File: src/rtl/mac_sequencer.sv
// Control sequencer for an 8-bit multiply-accumulate datapath: clears the
// accumulator, then runs len load/multiply/accumulate rounds over x/y pairs.
module mac_sequencer #(
  parameter int unsigned CNT_W = 4
) (
  input  logic             clk,
  input  logic             rst_n,
  input  logic             start,
  input  logic [CNT_W-1:0] len,
  input  logic             in_valid,
  output logic             in_ready,
  output logic             ld_op,
  output logic             ld_prod,
  output logic             ld_acc,
  output logic [1:0]       acc_sel,
  output logic [CNT_W-1:0] count,
  output logic             busy,
  output logic             done
);

  localparam int unsigned EXT_W = CNT_W + 1;

  localparam logic [1:0] SEL_ZERO = 2'b00;
  localparam logic [1:0] SEL_ADD  = 2'b01;
  localparam logic [1:0] SEL_HOLD = 2'b10;

  typedef enum logic [2:0] {
    S_IDLE = 3'd0,
    S_CLR  = 3'd1,
    S_WAIT = 3'd2,
    S_MUL  = 3'd3,
    S_ACC  = 3'd4,
    S_DONE = 3'd5
  } state_t;

  state_t             state, state_nxt;
  logic [CNT_W-1:0]   len_q;
  logic [EXT_W-1:0]   cnt_inc;
  logic               last_c;

  // Extra bit keeps len = 2^CNT_W-1 from wrapping in the terminal compare.
  assign cnt_inc = {1'b0, count} + EXT_W'(1);
  assign last_c  = (cnt_inc == {1'b0, len_q});

  always_ff @(posedge clk or negedge rst_n) begin
    if (!rst_n) state <= S_IDLE;
    else        state <= state_nxt;
  end

  always_comb begin
    state_nxt = state;
    unique case (state)
      S_IDLE: if (start) state_nxt = S_CLR;
      S_CLR:  state_nxt = (len_q == '0) ? S_DONE : S_WAIT;
      S_WAIT: if (in_valid) state_nxt = S_MUL;
      S_MUL:  state_nxt = S_ACC;
      S_ACC:  state_nxt = last_c ? S_DONE : S_WAIT;
      S_DONE: state_nxt = S_IDLE;
      default: state_nxt = S_IDLE;
    endcase
  end

  // Moore decode of the state register; ld_op alone follows in_valid.
  always_comb begin
    in_ready = 1'b0;
    ld_op    = 1'b0;
    ld_prod  = 1'b0;
    ld_acc   = 1'b0;
    acc_sel  = SEL_HOLD;
    busy     = 1'b0;
    done     = 1'b0;
    unique case (state)
      S_CLR: begin
        ld_acc  = 1'b1;
        acc_sel = SEL_ZERO;
        busy    = 1'b1;
      end
      S_WAIT: begin
        in_ready = 1'b1;
        ld_op    = in_valid;
        busy     = 1'b1;
      end
      S_MUL: begin
        ld_prod = 1'b1;
        busy    = 1'b1;
      end
      S_ACC: begin
        ld_acc  = 1'b1;
        acc_sel = SEL_ADD;
        busy    = 1'b1;
      end
      S_DONE:  done = 1'b1;
      default: ;
    endcase
  end

  // Run length is frozen at start acceptance; count holds after DONE.
  always_ff @(posedge clk or negedge rst_n) begin
    if (!rst_n) begin
      len_q <= '0;
      count <= '0;
    end else begin
      if (state == S_IDLE && start) len_q <= len;
      if (state == S_CLR)           count <= '0;
      else if (state == S_ACC)      count <= cnt_inc[CNT_W-1:0];
    end
  end

endmodule

File: config.mk
export PLATFORM = ihp-sg13g2
export DESIGN_NAME = mac_sequencer
export DESIGN_NICKNAME = d
export VERILOG_FILES = /design/src/rtl/mac_sequencer.sv
export SDC_FILE = /design/constraint.sdc
export NUM_CORES = 1
export LEC_CHECK = 0
export BUFFER_PORTS_ARGS = -buffer_cell sg13g2_buf_4
export CAP_MARGIN = 20
export CORE_AREA = 17 17 80 83
export DETAILED_ROUTE_END_ITERATION = 12
export DIE_AREA = 0 0 97 100
export SLEW_MARGIN = 20
export SYNTH_ARGS = -nofsm -noshare
export SYNTH_HDL_FRONTEND = slang
export SYNTH_SLANG_ARGS = --single-unit
File: constraint.sdc
create_clock -name clk -period 1.5 [get_ports clk]
set_clock_uncertainty 0.05 [all_clocks]
set_input_delay 0.075 -clock clk [delete_from_list [all_inputs] [get_ports clk]]
set_output_delay 0.075 -clock clk [all_outputs]
set_load 0.005 [all_outputs]
File: ihp-sg13g2_excerpts/config.mk
# Excerpt of ihp-sg13g2/config.mk
# A value set with ?= is a default, which the design's own settings replace.
export DONT_USE_CELLS += \
sg13g2_lgcp_1 \
sg13g2_sighold \
sg13g2_slgcp_1 \
sg13g2_dfrbp_2
export IO_PLACER_V ?= Metal2
export IO_PLACER_H ?= Metal3
export MIN_ROUTING_LAYER    ?= Metal2
export MAX_ROUTING_LAYER    ?= Metal5
File: ihp-sg13g2_excerpts/tech.lef
# Excerpt of ihp-sg13g2/lef/sg13g2_tech.lef
LAYER Metal1
  TYPE ROUTING ;
  DIRECTION HORIZONTAL ;
  PITCH 0.42 ;
  WIDTH 0.16 ;
END Metal1
LAYER Metal2
  TYPE ROUTING ;
  DIRECTION VERTICAL ;
  PITCH 0.48 ;
  WIDTH 0.20 ;
END Metal2
LAYER Metal3
  TYPE ROUTING ;
  DIRECTION HORIZONTAL ;
  PITCH 0.42 ;
  WIDTH 0.20 ;
END Metal3
LAYER Metal4
  TYPE ROUTING ;
  DIRECTION VERTICAL ;
  PITCH 0.48 ;
  WIDTH 0.20 ;
END Metal4
LAYER Metal5
  TYPE ROUTING ;
  DIRECTION HORIZONTAL ;
  PITCH 0.42 ;
  WIDTH 0.20 ;
END Metal5
# Excerpt of ihp-sg13g2/lef/sg13g2_stdcell.lef
SITE CoreSite
  CLASS CORE ;
  SIZE 0.48 BY 3.78 ;
END CoreSite
File: ihp-sg13g2_excerpts/setRC.tcl
# Excerpt of ihp-sg13g2/setRC.tcl
# Resistance in kohm and capacitance in pF, per um of wire. Final timing uses extracted values instead.
set_layer_rc -layer Metal2 -resistance 2.53519E-03 -capacitance 1.69121E-04
set_layer_rc -layer Metal3 -resistance 1.54329E-03 -capacitance 1.82832E-04
set_layer_rc -layer Metal4 -resistance 6.31424E-04 -capacitance 1.66454E-04
set_layer_rc -layer Metal5 -resistance 6.84051E-04 -capacitance 8.57431E-05
set_wire_rc -signal -resistance 2.07259E-03 -capacitance 1.73072E-04
set_wire_rc -clock -resistance 2.48603E-03 -capacitance 1.44812E-04
File: ihp-sg13g2_excerpts/cells.lib
/* An excerpt, not the whole library; the values are those that the flow read. Cells: for some kinds
   of gate, the type with the most total area after synthesis (run 1). Some cells of the worst setup
   path after synthesis (run 1) are included. Some of that path's arcs have their delay table, with
   only the index points near the path's slews and loads. Where several tables fit an arc's edges,
   the slowest sets its delay; tables that set no delay on this path are left out. The other tables
   are samples, cut to their first index points. Other cells, attributes and tables are omitted. */
/* ihp-sg13g2/lib/sg13g2_stdcell_typ_1p20V_25C.lib */
library (sg13g2_stdcell_typ_1p20V_25C) {
  delay_model : table_lookup;
  capacitive_load_unit (1,pf);
  leakage_power_unit : "1pW";
  time_unit : "1ns";
  voltage_unit : "1V";
  nom_temperature : 25;
  nom_voltage : 1.2;
  operating_conditions (sg13g2_stdcell_typ_1p20V_25C) {
    process : 1;
    temperature : 25;
    voltage : 1.2;
  }
  lu_table_template (TIMING_DELAY_7x7ds1) {
    variable_1 : input_net_transition;
    variable_2 : total_output_net_capacitance;
  }
  power_lut_template (passive_POWER_7x1ds1) {
    variable_1 : input_transition_time;
  }
  cell (sg13g2_a221oi_1) {
    area : 14.5152;
    pin (Y) {
      direction : "output";
      function : "!((A1*A2)+(B1*B2)+C1)";
      timing () {
        related_pin : "B1";
        timing_sense : negative_unate;
        timing_type : combinational;
        when : "(A1 * !A2 * B2 * !C1)";
        cell_rise (TIMING_DELAY_7x7ds1) {
          index_1 ("0.0186, 0.0966");
          index_2 ("0.001, 0.0234");
          values ( \
            "0.0954356, 0.296232", \
            "0.122105, 0.32595" \
          );
        }
      }
    }
    pin (A1) {
      direction : "input";
      capacitance : 0.00296655;
    }
    pin (A2) {
      direction : "input";
      capacitance : 0.00300247;
    }
    pin (B1) {
      direction : "input";
      capacitance : 0.00292453;
    }
    pin (B2) {
      direction : "input";
      capacitance : 0.00302059;
    }
    pin (C1) {
      direction : "input";
      capacitance : 0.0028559;
    }
  }
  cell (sg13g2_and2_1) {
    area : 9.072;
    cell_leakage_power : 137.61;
    pin (X) {
      direction : "output";
      function : "(A*B)";
    }
    pin (A) {
      direction : "input";
      capacitance : 0.00254256;
    }
    pin (B) {
      direction : "input";
      capacitance : 0.00253612;
    }
  }
  cell (sg13g2_dfrbpq_1) {
    area : 48.9888;
    cell_leakage_power : 510.516;
    pin (Q) {
      direction : "output";
      function : "IQ";
      timing () {
        related_pin : "CLK";
        timing_sense : non_unate;
        timing_type : rising_edge;
        cell_rise (TIMING_DELAY_7x7ds1) {
          index_1 ("0.0186, 0.0966");
          index_2 ("0.0234, 0.039");
          values ( \
            "0.221556, 0.264872", \
            "0.259702, 0.303134" \
          );
        }
      }
    }
    pin (CLK) {
      direction : "input";
      capacitance : 0.00276968;
      internal_power () {
        rise_power (passive_POWER_7x1ds1) {
          index_1 ("0.0186, 0.0966");
          values ( \
            "0.0110468, 0.0106605" \
          );
        }
      }
    }
    pin (D) {
      direction : "input";
      capacitance : 0.00141962;
    }
    pin (RESET_B) {
      direction : "input";
      capacitance : 0.00508666;
    }
    ff (IQ,IQN) {
      clear : "RESET_B'";
      clocked_on : "CLK";
      next_state : "D";
    }
  }
  cell (sg13g2_mux2_1) {
    area : 18.144;
    cell_leakage_power : 246.339;
    pin (X) {
      direction : "output";
      function : "(!S*A0)+(S*A1)";
      timing () {
        related_pin : "S";
        timing_sense : positive_unate;
        timing_type : combinational;
        when : "(!A0 * A1)";
        cell_fall (TIMING_DELAY_7x7ds1) {
          index_1 ("0.0186, 0.0966, 0.174");
          index_2 ("0.001, 0.0234, 0.039");
          values ( \
            "0.108231, 0.174103, 0.210186", \
            "0.13872, 0.20482, 0.241274", \
            "0.160688, 0.228133, 0.264794" \
          );
        }
      }
    }
    pin (A0) {
      direction : "input";
      capacitance : 0.00278055;
    }
    pin (A1) {
      direction : "input";
      capacitance : 0.00288461;
    }
    pin (S) {
      direction : "input";
      capacitance : 0.00505031;
    }
  }
  cell (sg13g2_nand2_1) {
    area : 7.2576;
    pin (Y) {
      direction : "output";
      function : "!(A*B)";
      timing () {
        related_pin : "B";
        timing_sense : negative_unate;
        timing_type : combinational;
        cell_fall (TIMING_DELAY_7x7ds1) {
          index_1 ("0.0966, 0.174");
          index_2 ("0.001, 0.0234, 0.039");
          values ( \
            "0.0596944, 0.16506, 0.229528", \
            "0.0739712, 0.196359, 0.264002" \
          );
        }
      }
    }
    pin (A) {
      direction : "input";
      capacitance : 0.00288593;
    }
    pin (B) {
      direction : "input";
      capacitance : 0.00297812;
    }
  }
  cell (sg13g2_nand3_1) {
    area : 9.072;
    pin (Y) {
      direction : "output";
      function : "!(A*B*C)";
      timing () {
        related_pin : "B";
        timing_sense : negative_unate;
        timing_type : combinational;
        cell_fall (TIMING_DELAY_7x7ds1) {
          index_1 ("0.0966, 0.174");
          index_2 ("0.001, 0.0234");
          values ( \
            "0.0793009, 0.223065", \
            "0.0964369, 0.254611" \
          );
        }
      }
    }
    pin (A) {
      direction : "input";
      capacitance : 0.00287977;
    }
    pin (B) {
      direction : "input";
      capacitance : 0.00300949;
    }
    pin (C) {
      direction : "input";
      capacitance : 0.00297917;
    }
  }
  cell (sg13g2_o21ai_1) {
    area : 9.072;
    cell_leakage_power : 126.64;
    pin (Y) {
      direction : "output";
      function : "!((A1+A2)*B1)";
    }
    pin (A1) {
      direction : "input";
      capacitance : 0.00337155;
    }
    pin (A2) {
      direction : "input";
      capacitance : 0.0033406;
    }
    pin (B1) {
      direction : "input";
      capacitance : 0.00320963;
    }
  }
  cell (sg13g2_xor2_1) {
    area : 14.5152;
    cell_leakage_power : 184.817;
    pin (X) {
      direction : "output";
      function : "(A^B)";
    }
    pin (A) {
      direction : "input";
      capacitance : 0.00574527;
    }
    pin (B) {
      direction : "input";
      capacitance : 0.00513561;
    }
  }
}
Cells and area after synthesis (run 1), for the excerpt's cell types

Cells by type:

| library cell                  | count | total area (um^2) |
|---|---|---|
| dfrbpq_1                      | 11    | 538.9 |
| mux2_1                        | 5     | 90.7 |
| o21ai_1                       | 8     | 72.6 |
| and2_1                        | 5     | 45.4 |
| xor2_1                        | 3     | 43.5 |
| nand2_1                       | 4     | 29.0 |
| a221oi_1                      | 1     | 14.5 |
| nand3_1                       | 1     | 9.1 |
| types not in the excerpt (14) | 32    | 317.4 |
| total                         | 70    | 1,161.1 |

Slew, load and delay along the worst setup path after synthesis (run 1)

Ideal clock, no wire load.

Path type: reg-to-reg
Clock arrival at the launching flip-flop: 0.0000 ns

Arc by arc:

| library cell | arc      | edge in and out | slew at the input (ns) | fanout | load capacitance (pF) | cell delay (ns) |
|---|---|---|---|---|---|---|
| dfrbpq_1     | CLK -> Q | rise -> rise    | 0.0000                 | 7      | 0.0256                | 0.2184 |
| nand3_1      | B -> Y   | rise -> fall    | 0.1118                 | 2      | 0.0101                | 0.1420 |
| mux2_1       | S -> X   | fall -> fall    | 0.1173                 | 2      | 0.0052                | 0.1569 |
| a221oi_1     | B1 -> Y  | fall -> rise    | 0.0418                 | 1      | 0.0031                | 0.1223 |
| nand2_1      | B -> Y   | rise -> fall    | 0.1103                 | 1      | 0.0014                | 0.0643 |

Arrival time: 0.7039 ns
Data required time: 1.3279 ns
Slack: 0.6240 ns

==> impl_metrics.yaml, run 1 <==
clocking:
  clkLatencyLatePin_ns: 0.16
  cts_setup_buffers: 0
  clkTransAtPathRegs_ns: 0.06
  cts_resized: 0
  cts-root-buf: "buf_2"
  hold_buffers: 0
  cts_buffers: 3
  cts_buffer_depth: 2
  htree_levels: 1
  cts_tree: "done"
  clock-sinks: 11
route:
  ant_nets: 0
  wl_mm: 2.24
  vias: 537
  drtPass1Iterations: 4
  wl_per_cell_um: 23.8
  avgViaCountPerCell: 5.71
  drtIter0Drc: 28
  drc: 0
placed_design:
  dp_hpwl_mm: 1.88
  post-place-ws_ns: 0.501
  portBuffers: 19
  place_congestion: 0.483
yosys:
  synth_comb_area_leader: "simple AND/OR/NAND/NOR gates"
  yosysTopAreaCell: "dfrbpq_1"
  synth_area_leaders: "dfrbpq_1, mux2_1, o21ai_1"
  ys_seq_elements: 11
  syn_inst: 70
  synth_flop_cell: "dfrbpq_1"
  syn-cell-area_um2: 1160
  avgSynthCellArea_um2: 16.6
  yosysWarnings: 1
  synthesis.nets: 78
  synth-seq-area-share: 0.464
  synth_mux_area_frac: 0.0781
  synth_top_area_share: 0.464
  synth_compound_area_frac: 0.116
  synth_simple_gate_area_share: 0.247
  synth_xor_area_frac: 0.0625
  synthDistinctLibCells: 22
setup_path:
  end_kind: "primary output"
  rr_startpoint: "state[0]"
  slowest_delay_ns: 0.27
  cp_slowest_cell: "o21ai_1"
  startpoint_type: "flop"
  cp_cell_sequence: "nor2b_2 -> o21ai_1 -> buf_4"
  path_buf_inv: 1
  cp_top_family: "compound AO/OA/AOI/OAI gates"
  cp_max_fo: 8
  reg2reg_to: "count[1]"
  path_class: "flop to primary output"
  worstPathArrival_ns: 0.99
  r2r_cells: 4
  cp_data_required_time_ns: 1.37
  ff2ff_setup_slack_ns: 0.48
pwr:
  leakage_nw: 152
  p_total_mw: 1.24
  peakVddDrop_uv: 6190
  p_per_area_nw_per_um2: 840
timing:
  setup_tns_ns: 0
  drv_fanout: 0
  hold_viol: 0
  post-route-worst-setup-slack_ns: 0.381
  finalHoldWorstSlack_ns: 0.0483
  setup_viol_count_final: 0
  rsz0062_at_grt: "no"
  clock.fmax_ghz: 0.894
  fin_crit_ns: 1.12
  tightest_slew_ns: 0.302
  slew_headroom: 0.880
  slew_viol_final: 0
  fin_crit_sh: 0.746
status:
  status: "finished clean"
layout:
  seq_area_um2: 539
  antenna_cells: 0
  layout-drive-gt1-share: 0.266
  multi_input_area_um2: 584
  layout_commonest_cell: "buf_4"
  final_nets: 103
  nFillCells: 244
  final_cell_mix: "buf_4, dfrbpq_1, inv_1, o21ai_1"
  syn_to_final_growth_pct: 27.2
global_routing:
  antenna_found_initial: 0
  overflow: 0
  grt_pass1_wl_mm: 3.78
  grt_max_degree: 9
  grt_pass1_vias: 587
  grt.total_usage: 0.0368
floorplan:
  die_x_um: 97
  rows: 16
  io_pins: 20
  core-area_um2: 3770
  design.die.area_um2: 9700
  die_h_um: 100
  start_util: 0.308
  tap_cells: 0
run:
  cap_violations: 0
hold_path:
  worstHoldPathType: "input port to async pin"
-- Yosys cell counts, types with 2 or more instances --
library cell and count:
a21o_1 2, a22oi_1 2, and2_1 5, dfrbpq_1 11, inv_1 7, mux2_1 5
nand2_1 4, nand2b_1 4, nand4_1 2, nor2_1 3, nor2b_1 2, nor3_1 2
o21ai_1 8, or4_1 2, xnor2_1 2, xor2_1 3
-- metrics by stage --
step,utilization,cells,instance area [µm²]
6_report,0.391,94,1480
5_1_grt,0.391,94,1480
4_1_cts,0.391,94,1480
3_5_place_dp,0.383,90,1440
3_3_place_gp,0.383,90,1440
2_1_floorplan,-,70,1160
-- cell families after synthesis --
| group | count (synthesis) |
|---|---|
| AOI/OAI and AO/OA | 13 |
| xor gates and xnor gates | 5 |
| buffers and inverters | 7 |
| DFF | 11 |
| muxes | 5 |
| and+or+nand+nor | 29 |
-- flip-flops by register name, indices dropped and copies added (netlist names) --
signal / cells
count: 4
len_q: 4
state: 3
-- worst max-delay path by stage --
stage,startpoint,to,slack [ns],cells past startpoint
after floorplan,count[1],state[1],0.62,4
after global placement,state[0],count[1],0.50,4
after detailed placement,state[0],count[1],0.50,4
after CTS,state[0],acc_sel[1],0.36,3
after global routing,state[0],ld_acc,0.27,4
final,state[0],acc_sel[1],0.38,3
-- worst reg2reg max path, delay by kind of cell (launching register included) --
kind	cells	stage delay, ns
and+or+nand+nor	1	0.13
AOI/OAI and AO/OA	3	0.46
DFF	1	0.25
-- routing by layer --
layer	wire length [µm]	vias up	GRT usage
Metal1	-	300	-
Metal2	1190	233	0.0954
Metal3	1030	4	0.0573
Metal4	21	0	0
Metal5	0	-	0
-- final cells by class --
type / count / area share
clock inverter: 1 / 0.00369
multi-input combinational: 52 / 0.396
clock buffer: 3 / 0.0184
sequential: 11 / 0.365
timing repair buffer: 20 / 0.192
inverter: 7 / 0.0258
-- where the power goes --
part | switching (mW) | total (mW) | internal [mW]
combinational | 0.202 | 0.488 | 0.286
sequential | 0.103 | 0.654 | 0.551
clock | 0.0564 | 0.0984 | 0.0419
Note: power is estimated with default switching activity, not from simulation.
==> run 2, diff against run 1 <==
==> constraint.sdc (replaced) <==
create_clock -name clk -period 0.9 [get_ports clk]
set_clock_uncertainty 0.05 [all_clocks]
set_input_delay 0.045 -clock clk [delete_from_list [all_inputs] [get_ports clk]]
set_output_delay 0.045 -clock clk [all_outputs]
set_load 0.005 [all_outputs]
==> impl_metrics.yaml, run 2 (same netlist as run 1, synthesis figures left out) <==
layout:
  nFillCells: 238
  final_cell_mix: "buf_1, buf_4, buf_2, inv_1, o21ai_1"
  seq_area_um2: 552
  layout-drive-gt1-share: 0.370
  syn_to_final_growth_pct: 53.9
  antenna_cells: 0
  multi_input_area_um2: 608
  final_nets: 136
  largest_registers: "count (4), len_q (4), state (3)"
  layout_commonest_cell: "buf_1"
timing:
  rsz0062_at_grt: "yes"
  drv_fanout: 0
  slew_headroom: 0.944
  post-route-worst-setup-slack_ns: -0.0262
  hold_viol: 0
  finalHoldWorstSlack_ns: 0.0137
  clock.fmax_ghz: 1.08
  setup_viol_count_final: 6
  fin_crit_ns: 0.926
  fin_crit_sh: 1.03
  setup_tns_ns: -0.0998
  tightest_slew_ns: 0.140
  slew_viol_final: 0
setup_path:
  worstPathArrival_ns: 0.83
  startpoint_type: "flop"
  end_kind: "primary output"
  cp_max_fo: 5
  rr_startpoint: "len_q[1]"
  cp_data_required_time_ns: 0.81
  path_class: "flop to primary output"
  r2r_cells: 4
  reg2reg_to: "state[2]"
  ff2ff_setup_slack_ns: -0.02
floorplan:
  core-area_um2: 3770
  design.die.area_um2: 9700
  start_util: 0.308
  die_h_um: 100
  die_x_um: 97
  rows: 16
  io_pins: 20
  tap_cells: 0
route:
  metal2_length_mm: 1.47
  wl_mm: 2.74
  drtIter0Drc: 57
  avgViaCountPerCell: 5.40
  top_layer_used: "Metal4"
  drtPass1Iterations: 4
  ant_nets: 0
  vias: 686
  drc: 0
  route.metal4.wl_um: 123
  wl_per_cell_um: 21.6
  metal3_length_mm: 1.14
run:
  cap_violations: 0
placed_design:
  portBuffers: 19
  dp_hpwl_mm: 2.17
  post-place-ws_ns: -0.0210
  place_congestion: 0.482
clocking:
  clkLatencyLatePin_ns: 0.16
  clkTransAtPathRegs_ns: 0.06
  hold_buffers: 0
  cts_buffers: 3
  cts_buffer_depth: 2
  clock-sinks: 11
  htree_levels: 1
  cts-root-buf: "buf_2"
  cts_tree: "done"
global_routing:
  overflow: 0
  grt_pass1_wl_mm: 4.49
  antenna_found_initial: 0
  grt_pass1_vias: 685
  grt_max_degree: 9
  grt.total_usage: 0.0444
status:
  violations: "negative setup slack"
  status: "finished with violations"
hold_path:
  worstHoldPathType: "input port to async pin"
pwr:
  peakVddDrop_uv: 15700
  leakage_nw: 134
  p_per_area_nw_per_um2: 1390
[run 2: how the worst max path moves through the flow]
stage | depth (start not counted) | startpoint | slack [ns] | to
after CTS | 5 | state[0] | -0.01 | ld_acc
after detailed placement | 4 | count[1] | -0.02 | state[1]
after floorplan | 4 | count[1] | 0.02 | state[1]
after global routing | 5 | state[2] | -0.1 | ld_op
final | 5 | state[2] | -0.03 | ld_op
after global placement | 4 | state[0] | 0.002 | count[2]
[run 2: routing by layer]
metal / global-route usage / up-vias
Metal1: - / 366
Metal2: 0.128 / 298
Metal3: 0.0589 / 22
Metal4: 0.00107 / 0
Metal5: 0 / -
[run 2: final cells by class]
class	instances	area share
clock inverters	1	0.00305
inverters	7	0.0213
repair buffers	53	0.312
multi-input cells	52	0.340
flip-flops and latches	11	0.309
clock buffers	3	0.0152
[run 2: power breakdown]
part | internal [mW] | switching, mW
Sequential | 0.938 | 0.133
Clock | 0.0700 | 0.103
Combinational | 0.729 | 0.505
Total | 1.74 | 0.741
[run 2: through the flow]
step,total power [mW],util,instance area (µm²),instances
3_3_place_gp,2.02,0.422,1590,110
6_report,2.48,0.474,1790,127
5_1_grt,2.64,0.474,1790,127
3_5_place_dp,2.06,0.422,1590,110
2_1_floorplan,1.54,-,1160,70
4_1_cts,2.38,0.463,1750,128
[run 2: repair_timing]
| item | CTS | global route |
|---|---|---|
| setup buffers | 15 | 1 |
| pin swaps | 8 | 8 |
| endpoints found under the setup margin | 13 | 18 |
| resized for setup | 7 | 13 |
[run 2: critical path, stage by stage (launching register included)]
cell and delay, ns:
dfrbpq_2 0.22, nor2_2 0.07, buf_2 0.09, and2_2 0.11, and2_1 0.09, buf_4 0.08
==> run 3, diff against run 2 <==
--- a/config.mk
+++ b/config.mk
@@ -10,6 +10,8 @@
 export CORE_AREA = 17 17 80 83
 export DETAILED_ROUTE_END_ITERATION = 12
 export DIE_AREA = 0 0 97 100
+export GPL_TIMING_DRIVEN = 0
+export PLACE_DENSITY = 0.59
 export SLEW_MARGIN = 20
 export SYNTH_ARGS = -nofsm -noshare
 export SYNTH_HDL_FRONTEND = slang
==> impl_metrics.yaml, run 3 (same netlist as run 1, synthesis figures left out) <==
global_routing:
  grt_pass1_vias: 621
  overflow: 0
  grt_pass1_wl_mm: 3.85
  antenna_found_initial: 0
  grt.total_usage: 0.0377
  grt_max_degree: 9
route:
  drc: 0
  drtPass1Iterations: 3
  avgViaCountPerCell: 5.24
  route.metal4.wl_um: 26
  vias: 629
  wl_mm: 2.49
  metal3_length_mm: 1.06
  metal2_length_mm: 1.41
  wl_per_cell_um: 20.8
  top_layer_used: "Metal4"
  drtIter0Drc: 31
  ant_nets: 0
placed_design:
  portBuffers: 19
  dpl_cell_area_um2: 1440
  post-place-ws_ns: -0.121
  dp_cells: 90
  dp_hpwl_mm: 1.78
  place_congestion: 0.476
clocking:
  clkTransAtPathRegs_ns: 0.07
  cts_tree: "done"
  cts-root-buf: "buf_2"
  clock-sinks: 11
  clkLatencyLatePin_ns: 0.17
  htree_levels: 1
  cts_buffers: 3
  cts_buffer_depth: 2
setup_path:
  cp_max_fo: 4
  rr_startpoint: "state[0]"
  ff2ff_setup_slack_ns: -0.04
  cp_data_required_time_ns: 0.90
  end_kind: "flop"
  path_class: "flop to flop"
  crit_start: "state[0]"
  startpoint_type: "flop"
  worstPathArrival_ns: 0.94
layout:
  syn_to_final_growth_pct: 50.5
  stdcell_count: 120
  nFillCells: 242
  seq_area_um2: 552
  layout-drive-gt1-share: 0.383
  multi_input_area_um2: 606
  final_core_util: 0.463
  final_nets: 129
  final_area_um2: 1750
  antenna_cells: 0
  layout_commonest_cell: "buf_4"
  final_cell_mix: "buf_4, buf_1, buf_2, o21ai_1"
  largest_registers: "count (4), len_q (4), state (3)"
timing:
  fin_crit_ns: 0.937
  slew_headroom: 0.904
  hold_viol: 0
  slew_viol_final: 0
  post-route-worst-setup-slack_ns: -0.0369
  rsz0062_at_grt: "yes"
  drv_fanout: 0
  tightest_slew_ns: 0.241
  setup_viol_count_final: 6
  clock.fmax_ghz: 1.07
  fin_crit_sh: 1.04
floorplan:
  core-area_um2: 3770
  die_x_um: 97
  die_h_um: 100
  start_util: 0.308
  tap_cells: 0
  rows: 16
  io_pins: 20
  design.die.area_um2: 9700
hold_path:
  min_from: "len[3]"
  worstHoldPathType: "input port to flop"
pwr:
  leakage_nw: 136
  peakVddDrop_uv: 9050
  p_per_area_nw_per_um2: 1360
  p_total_mw: 2.38
status:
  violations: "negative setup slack"
  status: "finished with violations"
run:
  cap_violations: 0
==> run 3: changes by cell type in the layout (fill, tap and decap cells not counted), moves of 2 or more <==
cell           previous run  this run
buf_1                    25        18
buf_4                    17        19
buf_2                    12         9
dlygate4sd3_1             0         2
==> run 3: worst max-delay path, stage by stage (launching register included) <==
cell	delay [ns]
dfrbpq_2	0.22
nor2b_2	0.12
o21ai_1	0.08
buf_2	0.11
buf_8	0.09
o21ai_1	0.09
o21ai_1	0.06
==> run 3: routing by layer <==
layer   vias up  GRT usage
Metal5        -          0
Metal4        0          0
Metal1      352          -
Metal2      274     0.0996
Metal3        3     0.0573
==> run 3: path summary, 6_finish.rpt <==
kind	end	cells after the start
min reg2reg	count[1]	2
max reg2reg	count[2]	6
min	len_q[3]	2
max in group asynchronous	count[0]	3
min in group asynchronous	state[0]	2
max	count[2]	6
==> run 3: power breakdown <==
| group | switching (mW) | internal [mW] | total (mW) |
|---|---|---|---|
| Sequential | 0.140 | 0.937 | 1.08 |
| Clock | 0.108 | 0.0702 | 0.179 |
| Combinational | 0.439 | 0.686 | 1.13 |
==> run 3: area by class of cell <==
| cell class | instances | share of cell area |
|---|---|---|
| timing repair buffer | 46 | 0.296 |
| multi-input combinational | 52 | 0.347 |
| clock buffer | 3 | 0.0156 |
| inverter | 7 | 0.0228 |
| sequential | 11 | 0.316 |
| clock inverter | 1 | 0.00312 |
==> run 3: repair_timing <==
| item | in CTS | in global routing |
|---|---|---|
| setup endpoints to repair | 18 | 16 |
| hold endpoints to repair | 0 | 3 |
| hold buffers | 0 | 2 |
| gates resized for setup | 8 | 10 |
| setup buffers | 14 | 10 |
| pin swaps | 5 | 8 |
==> run 3: per-stage QoR <==
| step | hold WS (ns) | setup TNS (ns) |
|---|---|---|
| global route | 0.00234 | -0.571 |
| CTS | 0.00781 | -0.0413 |
| finish | 0.0115 | -0.107 |
| detailed placement | 0.189 | -0.834 |
| global placement | 0.190 | -0.876 |
| floorplan | 0.0920 | 0 |
